<file path="config.mk">
export PLATFORM = asap7
export DESIGN_NAME = down_timer
export DESIGN_NICKNAME = d
export VERILOG_FILES = /design/src/rtl/counter_pkg.sv /design/src/rtl/down_count_core.sv /design/src/rtl/down_timer.sv
export SDC_FILE = /design/constraint.sdc
export NUM_CORES = 1
export LEC_CHECK = 0
export ABC_CLOCK_PERIOD_IN_PS = 212
export BUFFER_PORTS_ARGS = -buffer_cell BUFx2_ASAP7_75t_R
export CORE_AREA = 2 2 7.6 6.7
export CORNER = BC
export CTS_BUF_LIST = BUFx4_ASAP7_75t_R
export DETAILED_ROUTE_END_ITERATION = 8
export DIE_AREA = 0 0 9.6 8.7
export GPL_TIMING_DRIVEN = 0
export PLACE_DENSITY = 0.69
export SYNTH_ARGS = -nofsm -noshare
export SYNTH_HDL_FRONTEND = slang
export SYNTH_SLANG_ARGS = --single-unit
export TNS_END_PERCENT = 10
</file>
<file path="constraint.sdc">
# times in ps, capacitances in fF
create_clock -name Clock -period 212 [get_ports Clock]
set_input_delay 42.4 -clock Clock [delete_from_list [all_inputs] [get_ports Clock]]
set_output_delay 42.4 -clock Clock [all_outputs]
set_load 5 [all_outputs]
</file>
<file path="src/rtl/counter_pkg.sv">
// Shared definitions for the down_timer block: FSM encoding, default width and
// the command set the FSM issues to the count/reload datapath.
package counter_pkg;

    localparam int DEFAULT_WIDTH = 4;

    typedef enum logic [1:0] {
        IDLE = 2'b00,
        RUN  = 2'b01,
        DONE = 2'b10
    } state_t;

    // One command per falling edge; the FSM resolves priority before issuing it.
    typedef enum logic [2:0] {
        OP_HOLD,
        OP_LOAD,
        OP_START,
        OP_DEC,
        OP_RELOAD,
        OP_ZERO
    } core_op_t;

endpackage

</file>
<file path="src/rtl/down_count_core.sv">
// Count and Reload registers with the decrement/reload mux; commanded by the
// down_timer FSM through a single op per falling edge.
module down_count_core
    import counter_pkg::*;
#(
    parameter int WIDTH = DEFAULT_WIDTH
) (
    input  logic             clk,
    input  logic             rst_n,
    input  core_op_t         op,
    input  logic [WIDTH-1:0] preset,
    output logic [WIDTH-1:0] count,
    output logic             count_is_one,
    output logic             reload_zero
);

    logic [WIDTH-1:0] reload;

    // NOTE: async active-low reset in the sensitivity list clears state without a clock edge.
    always_ff @(negedge clk or negedge rst_n) begin
        if (!rst_n) begin
            count  <= '0;
            reload <= '0;
        end else begin
            // NOTE: non-blocking assignments so every register samples pre-edge values.
            case (op)
                OP_LOAD: begin
                    reload <= preset;
                    count  <= preset;
                end
                OP_START:  count <= reload;
                OP_DEC:    count <= count - WIDTH'(1);
                OP_RELOAD: count <= reload;
                OP_ZERO:   count <= '0;
                default:   count <= count;
            endcase
        end
    end

    assign count_is_one = (count == WIDTH'(1));
    assign reload_zero  = (reload == '0);

endmodule

</file>
<file path="src/rtl/down_timer.sv">
// Falling-edge down-counting timer with one-shot/periodic modes; the FSM and
// Borrow register live here, the count datapath in down_count_core.
module down_timer
    import counter_pkg::*;
#(
    parameter int WIDTH = DEFAULT_WIDTH
) (
    input  logic             Clock,
    input  logic             Clear,
    input  logic             Load,
    input  logic             Start,
    input  logic             Enable,
    input  logic             Mode,
    input  logic [WIDTH-1:0] Preset,
    output logic [WIDTH-1:0] Count,
    output logic             Borrow,
    output logic             Busy,
    output logic             Done
);

    state_t   state;
    state_t   next_state;
    core_op_t op;
    logic     next_borrow;
    logic     count_is_one;
    logic     reload_zero;

    down_count_core #(.WIDTH(WIDTH)) u_core (
        .clk          (Clock),
        .rst_n        (Clear),
        .op           (op),
        .preset       (Preset),
        .count        (Count),
        .count_is_one (count_is_one),
        .reload_zero  (reload_zero)
    );

    // Priority: Load, then a valid Start, then counting in RUN.
    always_comb begin
        // NOTE: defaults first so no path through this block infers a latch.
        op          = OP_HOLD;
        next_state  = state;
        next_borrow = 1'b0;
        if (!Load) begin
            op         = OP_LOAD;
            next_state = IDLE;
        end else if (Start && !reload_zero) begin
            op         = OP_START;
            next_state = RUN;
        end else if (state == RUN && Enable) begin
            if (count_is_one) begin
                next_borrow = 1'b1;
                if (Mode) begin
                    op = OP_RELOAD;
                end else begin
                    op         = OP_ZERO;
                    next_state = DONE;
                end
            end else begin
                op = OP_DEC;
            end
        end
    end

    always_ff @(negedge Clock or negedge Clear) begin
        if (!Clear) begin
            state  <= IDLE;
            Borrow <= 1'b0;
        end else begin
            state  <= next_state;
            Borrow <= next_borrow;
        end
    end

    assign Busy = (state == RUN);
    assign Done = (state == DONE);

endmodule

</file>
==> metrics, run 1 <==
FP Rows=16; DR iter-0 viols=10; total gr overflow=0; CTS Hold Bufs=0; Avg WL per Cell=1.329 microns; Rel. slew slack=86.71%; share of layout cells above drive strength 1=35.96%; CTS buffer count=3; num ports=17; die area=83.52 sq um; endpoint class of the critical path=primary output; WP data arrival=238 ps; Mapped Area=9.637 sq um; Num Clock Sinks=11; Clock transition at path regs=7 ps; H-tree Lvls=1; setup ws final=-68.79 ps; nets=125; placed cell area=12.22 sq um; first-pass GRT wire length=317 microns; Pint=154.9 uW; crit path kind=reg -> out; max-slew violation count=0; Hold Vio Cnt, Final=0; Leak=7.006 nW; largest net degree at the start of global routing=12; vias after detailed routing=771; Clock power frac=37.6%; Yosys reg bits=11; R2R Path End=u_core.count[3]; Crit Reg-Reg Startpoint=u_core.count[1]; Synth Warn #=1; worst hold slack=40.67 ps; Peak VDD IR=6.128 mV; DRC=0; Fill cells=132; final WL=194 microns; max-cap violation count=0; antenna-violating nets left=0; Initial Util=40.50%; Via density=5.281; vias in the first global route=778; startpoint types=flip-flop; critical path launch point=state[1]; DIE HEIGHT=8.700 microns; Post-Syn Area per Cell=0.1338 sq um; r2r setup slk=31 ps; worst reg2reg path depth=5; worst-path maximum fanout=3; final setup fails=11; Port Buf Inserts=15; HP Class=reg -> reg; area delta synth->final=43.42%; CTS tree=built; Sw Ratio=38.51%; Core Util, Final=58.09%; dpl ws=-63.97 ps; CP Capture Point=Done; DPL Wire Length=155.1 microns; PwrDens=18,230 nW/um^2; die extent in x=9.600 microns; Antenna Cells=0; Comb pwr share=31.5%; RSZ-0062 raised after global routing=true; ys flop type=DFFASRHQNx1; core area=23.79 sq um; ys async rst share=100.0%; Syn Inst Count=72; total power=252.0 uW; switching power total=97.03 uW; Synth cell types=23; Slew @ Worst Pin=42.54 ps; Seq pwr share=30.9%; root buffer cell=BUFx4; final instance area=13.82 sq um; Pre-antenna DRT Iters=2; failing checks=setup timing; CTS max path bufs=2; status=finished, violations left; worst skew pair latency=45 ps; Data required, critical path=170 ps; sequential-to-total area share from yosys stat=43.27%; final worst clock skew=2.190 ps; RD Place Congestion=0.4847; GRT Resource Usage Total=3.072%
==> critical path, cell delays in order, from the launching register on <==
cell	delay, ps
DFFASRHQNx1	44
INVx1	12
AND2x2	17
BUFx6f	13
==> logic make-up after synthesis <==
logic type / Yosys count / synth area share (%)
other: 1 / 0.4539
buffers and inverters: 16 / 8.018
AND/OR/NAND/NOR: 20 / 19.67
AO/OA/AOI/OAI: 22 / 25.26
flip-flops: 11 / 43.27
XOR/XNOR: 2 / 3.328
==> cell usage after synthesis (3+ instances only) <==
cell          n  area share (%)
OAI21x1       4             4.8
AO21x1        6             5.4
AND2x2        4             3.6
OA211x2       3             3.6
INVx1        13             5.9
OR3x1         3             2.7
AOI21x1       4             4.8
DFFASRHQNx1  11              43
NAND2x1       5             4.5
==> routing by layer <==
metal | GRT usage (%) | vias up | wire length, microns
M4 | 2.781 | 13 | 29
M5 | 2.437 | 0 | 12
M2 | 5.478 | 395 | 71
M6 | 0 | 0 | 0
M7 | 0 | - | 0
M1 | - | 317 | -
M3 | 4.829 | 46 | 80
==> layout make-up <==
type / instances / area, sq um / share of cell area (%)
tie: 11 / 0.4811 / 3.481
clock inverter: 12 / 0.5249 / 3.797
sequential: 11 / 4.170 / 30.17
multi-input combinational: 44 / 4.666 / 33.76
clock buffer: 3 / 0.3062 / 2.215
tap: 32 / 0.9331 / 6.751
buffer: 1 / 0.1166 / 0.8439
timing repair buffer: 18 / 1.881 / 13.61
inverter: 14 / 0.7436 / 5.380
==> layout by cell type (no fill, tap or decap), drive strengths merged <==
cell	count
INV	26
BUF	22
DFFASRHQN	11
TIEHI	11
AO21	6
NAND2	5
OR3	5
OAI21	4
AOI21	4
AND2	4
OA211	3
AND3	2
AO32	2
OR4	2
AND4	1
NOR2	1
OA33	1
OA21	1
XNOR2	1
AOI22	1
XOR2	1
==> power groups by stage <==
stage	Combinational, mW	Clock, mW	Sequential, mW
final	0.0795	0.0946	0.0778
after global routing	0.0831	0.102	0.0786
after CTS	0.0786	0.0954	0.0776
after detailed placement	0.0683	0.0168	0.0798
after global placement	0.0678	0.0168	0.0797
after floorplan	0.0535	0.0168	0.0786
==> repair_timing <==
item	in CTS	in global routing
setup buffers	3	0
endpoints found under the setup margin	11	11
gates resized for setup	17	4
==> per-stage QoR <==
step | TNS (ps) | cells
detailed placement | -519.1 | 129
global route | -506.6 | 146
CTS | -477.3 | 146
finish | -469.4 | 146
floorplan | -297.7 | 82
global placement | -514.1 | 129
==> sequential cells by signal, summed over array words and instances, names as in the netlist <==
signal and count:
u_core.count 4, state 2, u_core.reload 4, Borrow 1
==> how the worst min path moves through the flow <==
stage / end / startpoint / depth (start not counted)
2_1_floorplan: u_core.reload[0] / u_core.reload[0] / 1
3_3_place_gp: u_core.reload[0] / u_core.reload[0] / 1
3_5_place_dp: u_core.reload[0] / u_core.reload[0] / 1
4_1_cts: u_core.reload[0] / u_core.reload[0] / 1
5_1_grt: u_core.reload[0] / u_core.reload[0] / 1
6_report: u_core.reload[0] / u_core.reload[0] / 1
(Power assumes the default switching activity.)
==> inputs of run 2 (changes only) <==
--- a/constraint.sdc
+++ b/constraint.sdc
@@ -4,2 +4,2 @@
 set_output_delay 42.4 -clock Clock [all_outputs]
-set_load 5 [all_outputs]
+set_load 2 [all_outputs]
==> run 2 against run 1 <==
The flow still finishes with violations (setup timing); sequential power is essentially flat; register-to-register slack about the same; sequential share of layout area grew 0.39 points; clock power is essentially flat; power shrank 3.3%; first-iteration DRC count down 10%; worst hold slack is essentially flat; critical path type unchanged; largest power group unchanged; worst setup slack gained 2.1 ps; flip-flop and latch count is the same; design area fell by 1.3%; combinational power down 10%.
==> metrics, run 2 (synthesis gave the netlist of run 1 again) <==
share of layout cells above drive strength 1=35.96% (unchanged); DR iter-0 viols=9 (-1); vias after detailed routing=780 (+1.2%); CTS tree=built; die extent in x=9.600 microns (unchanged); nets=125 (unchanged); Crit Reg-Reg Startpoint=u_core.count[1]; R2R Path End=u_core.count[3]; worst hold slack=40.66 ps (-0.005200 ps); Hold Crit Depth=1 (unchanged); biggest regs=u_core.count x4, u_core.reload x4, state x2; DRC=0 (unchanged); Peak VDD IR=6.092 mV (-0.58%); Leak=6.777 nW (-3.3%); placed cell area=12.22 sq um (unchanged); Pre-antenna DRT Iters=2 (unchanged); core area=23.79 sq um (unchanged); CP max stage delay=44 ps (about the same); Avg WL per Cell=1.329 microns (unchanged); max-slew violation count=0 (unchanged); CTS Hold Bufs=0 (unchanged); area delta synth->final=41.61%; crit path kind=reg -> out; num ports=17 (unchanged); FP Rows=16 (unchanged); Hold Startpoint=u_core.reload[0]; endpoint class of the critical path=primary output; Hold Vio Cnt, Final=0 (unchanged); Data required, critical path=170 ps (about the same); final instance area=13.65 sq um (-1.3%); final non-filler cell total=146 (unchanged); H-tree Lvls=1 (unchanged); total gr overflow=0 (unchanged); CTS buffer count=3 (unchanged); Slew @ Worst Pin=42.68 ps (+0.1444 ps); GRT Resource Usage Total=3.046% (-0.025 points); Antenna Cells=0 (unchanged); largest net degree at the start of global routing=12 (unchanged); Num Clock Sinks=11 (unchanged); CTS max path bufs=2 (unchanged); DIE HEIGHT=8.700 microns (unchanged); WP data arrival=236 ps (-2 ps); crit path buf inv count=2 (unchanged); crit path cell chain=INVx1 -> AND2x2 -> BUFx3; antenna-violating nets left=0 (unchanged); startpoint types=flip-flop; most common cell after layout, fill and taps aside=INVx1; Rel. slew slack=86.66% (about the same); max-cap violation count=0 (unchanged); hold path endpoint=u_core.reload[0]; worst skew pair latency=45 ps (about the same); worst reg2reg path depth=5 (unchanged); Port Buf Inserts=15 (unchanged); dpl cells=129 (unchanged); DPL Wire Length=155.1 microns (unchanged); CP max stage cell=DFFASRHQNx1; HP Class=reg -> reg; Via density=5.342 (+1.2%); status=finished, violations left; final worst clock skew=2.156 ps (-0.03338 ps); PwrDens=17,860 nW/um^2 (-2.0%); die area=83.52 sq um (unchanged); dpl ws=-63.97 ps (unchanged); Clock transition at path regs=7 ps (about the same); total power=243.7 uW (-3.3%); r2r setup slk=31 ps (about the same); RD Place Congestion=0.4847 (unchanged); final setup fails=11 (unchanged); worst-path maximum fanout=3 (unchanged); Initial Util=40.50% (unchanged); failing checks=setup timing; vias in the first global route=770 (-1.0%); commonest non-fill, non-tap cells in the layout=22 x INVx1, 11 x DFFASRHQNx1, 11 x TIEHIx1, 9 x BUFx3, 7 x BUFx2; first-pass GRT wire length=314 microns (-0.95%); Top Family by Delay on Critical Path=flip-flops; final WL=194 microns (unchanged); RSZ-0062 raised after global routing=true; Fill cells=133 (+0.76%); root buffer cell=BUFx4; setup ws final=-66.72 ps (+2.072 ps)
==> run 2: area by class of cell <==
cell class / instances / area [sq um] / area share (%)
multi-input cells: 44 / 4.666 / 34.19
flip-flops and latches: 11 / 4.170 / 30.56
repair buffers: 18 / 1.706 / 12.50
well taps: 32 / 0.9331 / 6.838
inverters: 14 / 0.7436 / 5.449
clock inverters: 12 / 0.5249 / 3.846
tie cells: 11 / 0.4811 / 3.526
clock buffers: 3 / 0.3062 / 2.244
plain buffers: 1 / 0.1166 / 0.8547
==> run 2: metrics by stage <==
step	util, %	setup TNS [ps]
4_1_cts	56.99	-458.9
3_5_place_dp	51.35	-492.2
3_3_place_gp	51.35	-487.2
6_report	57.35	-453.0
5_1_grt	57.35	-488.3
2_1_floorplan	-	-259.6
==> run 2: worst reg2reg max path, delay by kind of cell (launching register included) <==
| kind | cells | stage delay (ps) |
|---|---|---|
| compound gates | 2 | 39 |
| flops | 1 | 55 |
| simple gates | 3 | 72 |
==> run 2: per-layer routing <==
metal	global-route usage (%)	wire length (microns)
M2	5.478	72
M3	4.793	81
M4	2.681	28
M5	2.437	12
M6	0	0
M7	0	0
==> run 2: repair_timing <==
action                                 4_1_cts  5_1_grt
endpoints found under the hold margin        0        0
setup endpoints to repair                   11       11
setup buffers                                3        0
resized for setup                           11        3
pin swaps                                    0        0
gates cloned                                 0        0
==> run 2: worst max-delay path by stage <==
stage	startpoint	endpoint	slack, ps	cells after the start
detailed placement	Enable	u_core.count[3]	-64	6
finish	state[1]	Done	-67	3
floorplan	Enable	u_core.count[3]	-42	5
CTS	state[1]	Done	-68	3
global route	state[1]	Done	-72	3
global placement	Enable	u_core.count[3]	-64	6
==> run 2: power by group <==
part | switching (mW) | leakage [nW] | internal, mW
combinational | 0.0334 | 5.11 | 0.0378
clock | 0.0485 | 0.424 | 0.0462
sequential | 0.00919 | 1.24 | 0.0687
==> inputs of run 3 (changes only) <==
- PLACE_DENSITY: 0.69 -> not set
- PLACE_DENSITY_LB_ADDON: not set -> 0.05
- TNS_END_PERCENT: 10 -> 5
==> run 3 against run 2 <==
Global-route usage is essentially flat; clock power is essentially flat; sequential power is essentially flat; count of clock-buffer cells in the layout is the same; worst hold slack gained 0.052 ps; first-iteration DRC count grew 78%; flip-flop and latch count is the same; combinational power shrank 3.4%; the flow still finishes with violations (setup timing).
==> metrics, run 3 (synthesis gave the netlist of run 1 again) <==
status=finished, violations left; failing checks=setup timing; Rel. slew slack=86.20% (-0.47 points); commonest non-fill, non-tap cells in the layout=23 x INVx1, 11 x DFFASRHQNx1, 11 x TIEHIx1, 9 x BUFx3, 7 x BUFx2; worst skew pair latency=45 ps (about the same); RSZ-0062 raised after global routing=true; CP max stage cell=DFFASRHQNx1; CTS tree=built; setup ws final=-72.21 ps (-5.495 ps); antenna-violating nets left=0 (unchanged); Peak VDD IR=8.475 mV (+39%); area delta synth->final=39.95%; DR iter-0 viols=16 (+7); dpl ws=-63.72 ps (+0.2428 ps); Hold Vio Cnt, Final=0 (unchanged); Num Clock Sinks=11 (unchanged); vias in the first global route=762 (-1.0%); share of layout cells above drive strength 1=34.51% (-1.5 points); biggest regs=u_core.count x4, u_core.reload x4, state x2; final non-filler cell total=145 (-0.68%); num ports=17 (unchanged); crit path kind=reg -> out; DRC=0 (unchanged); max-slew violation count=0 (unchanged); HP Class=reg -> reg; worst-path maximum fanout=4 (+1); die extent in x=9.600 microns (unchanged); root buffer cell=BUFx4; DIE HEIGHT=8.700 microns (unchanged); FP Rows=16 (unchanged); final setup fails=11 (unchanged); total gr overflow=0 (unchanged); Slew @ Worst Pin=44.17 ps (+1.492 ps); first-pass GRT wire length=320 microns (+1.9%); Pre-antenna DRT Iters=4 (+2); CP max stage delay=48 ps (+4 ps); H-tree Lvls=1 (unchanged); core area=23.79 sq um (unchanged); Via density=5.414 (+1.3%); endpoint class of the critical path=primary output; crit path cell chain=INVx1 -> AND2x2 -> BUFx3; max-cap violation count=0 (unchanged); RD Place Congestion=0.4814 (-0.68%); CTS max path bufs=2 (unchanged); CTS buffer count=3 (unchanged); WP data arrival=242 ps (+5 ps); Avg WL per Cell=1.359 microns (+2.2%); Leak=6.636 nW (-2.1%); Data required, critical path=170 ps (about the same); most common cell after layout, fill and taps aside=INVx1; PwrDens=17,890 nW/um^2 (+0.18%); Antenna Cells=0 (unchanged); DPL Wire Length=156 microns (+0.58%); die area=83.52 sq um (unchanged); final instance area=13.49 sq um (-1.2%); largest net degree at the start of global routing=12 (unchanged); dpl cells=129 (unchanged); final WL=197 microns (+1.5%); final worst clock skew=1.948 ps (-0.2085 ps); nets=124 (-0.80%); startpoint types=flip-flop; Initial Util=40.50% (unchanged); GRT Resource Usage Total=3.046% (about the same); placed cell area=12.22 sq um (unchanged); Fill cells=152 (+14%); Port Buf Inserts=15 (unchanged); Clock transition at path regs=7 ps (about the same); vias after detailed routing=785 (+0.64%); worst hold slack=40.72 ps (+0.05160 ps)
==> run 3: cell count changes in the layout (fill, tap and decap cells not counted), sizes merged <==
cell / previous run / this run
BUF: 22 / 21
==> run 3: worst max-delay path: cells and delay by family (launching register included) <==
family	cells	cell delay (ps)
AND/OR/NAND/NOR	1	16
flip-flops	1	48
buffers and inverters	2	26
==> run 3: area by class of cell <==
cell class	count	area, sq um	area share (%)
Buffer	1	0.1166	0.8649
Clock buffer	3	0.3062	2.270
Clock inverter	12	0.5249	3.892
Inverter	14	0.7290	5.405
Multi-Input combinational cell	44	4.666	34.59
Sequential cell	11	4.170	30.92
Tap cell	32	0.9331	6.919
Tie cell	11	0.4811	3.568
Timing Repair Buffer	17	1.560	11.57
==> run 3: final timing paths <==
check | start | endpoint | slack (ps) | depth (start not counted)
min | u_core.count[3] | u_core.count[3] | 41 | 1
max | state[1] | Done | -72 | 3
min in group asynchronous | Clear | u_core.reload[2] | 105 | 1
max reg2reg | u_core.count[1] | u_core.count[3] | 31 | 5
min reg2reg | u_core.count[3] | u_core.count[3] | 41 | 1
max in group asynchronous | Clear | Borrow | 96 | 1
==> run 3: stage by stage <==
step | TNS (ps) | util [%] | power (mW)
CTS | -468.3 | 56.25 | 0.2423
finish | -462.0 | 56.68 | 0.2413
detailed placement | -499.5 | 51.35 | 0.1590
global placement | -493.9 | 51.35 | 0.1586
floorplan | -259.6 | - | 0.1433
global route | -495.7 | 56.68 | 0.2540
==> run 3: what timing repair did <==
action | 4_1_cts | 5_1_grt
resized for setup | 11 | 1
pin swaps | 1 | 0
setup buffers | 1 | 1
hold buffers | 0 | 0
endpoints found under the setup margin | 11 | 11
==> run 3: power by group <==
part           total [mW]  switching (mW)  internal [mW]
clock network      0.0948          0.0487         0.0462
registers          0.0777         0.00904         0.0687
logic              0.0688          0.0328         0.0359
==> run 3: layer usage <==
layer	track usage (%)	vias up	routed length [microns]
M1	-	315	-
M6	0	0	0
M2	5.694	403	73
M5	1.852	0	12
M3	4.829	52	85
M4	2.979	15	26
M7	0	-	0
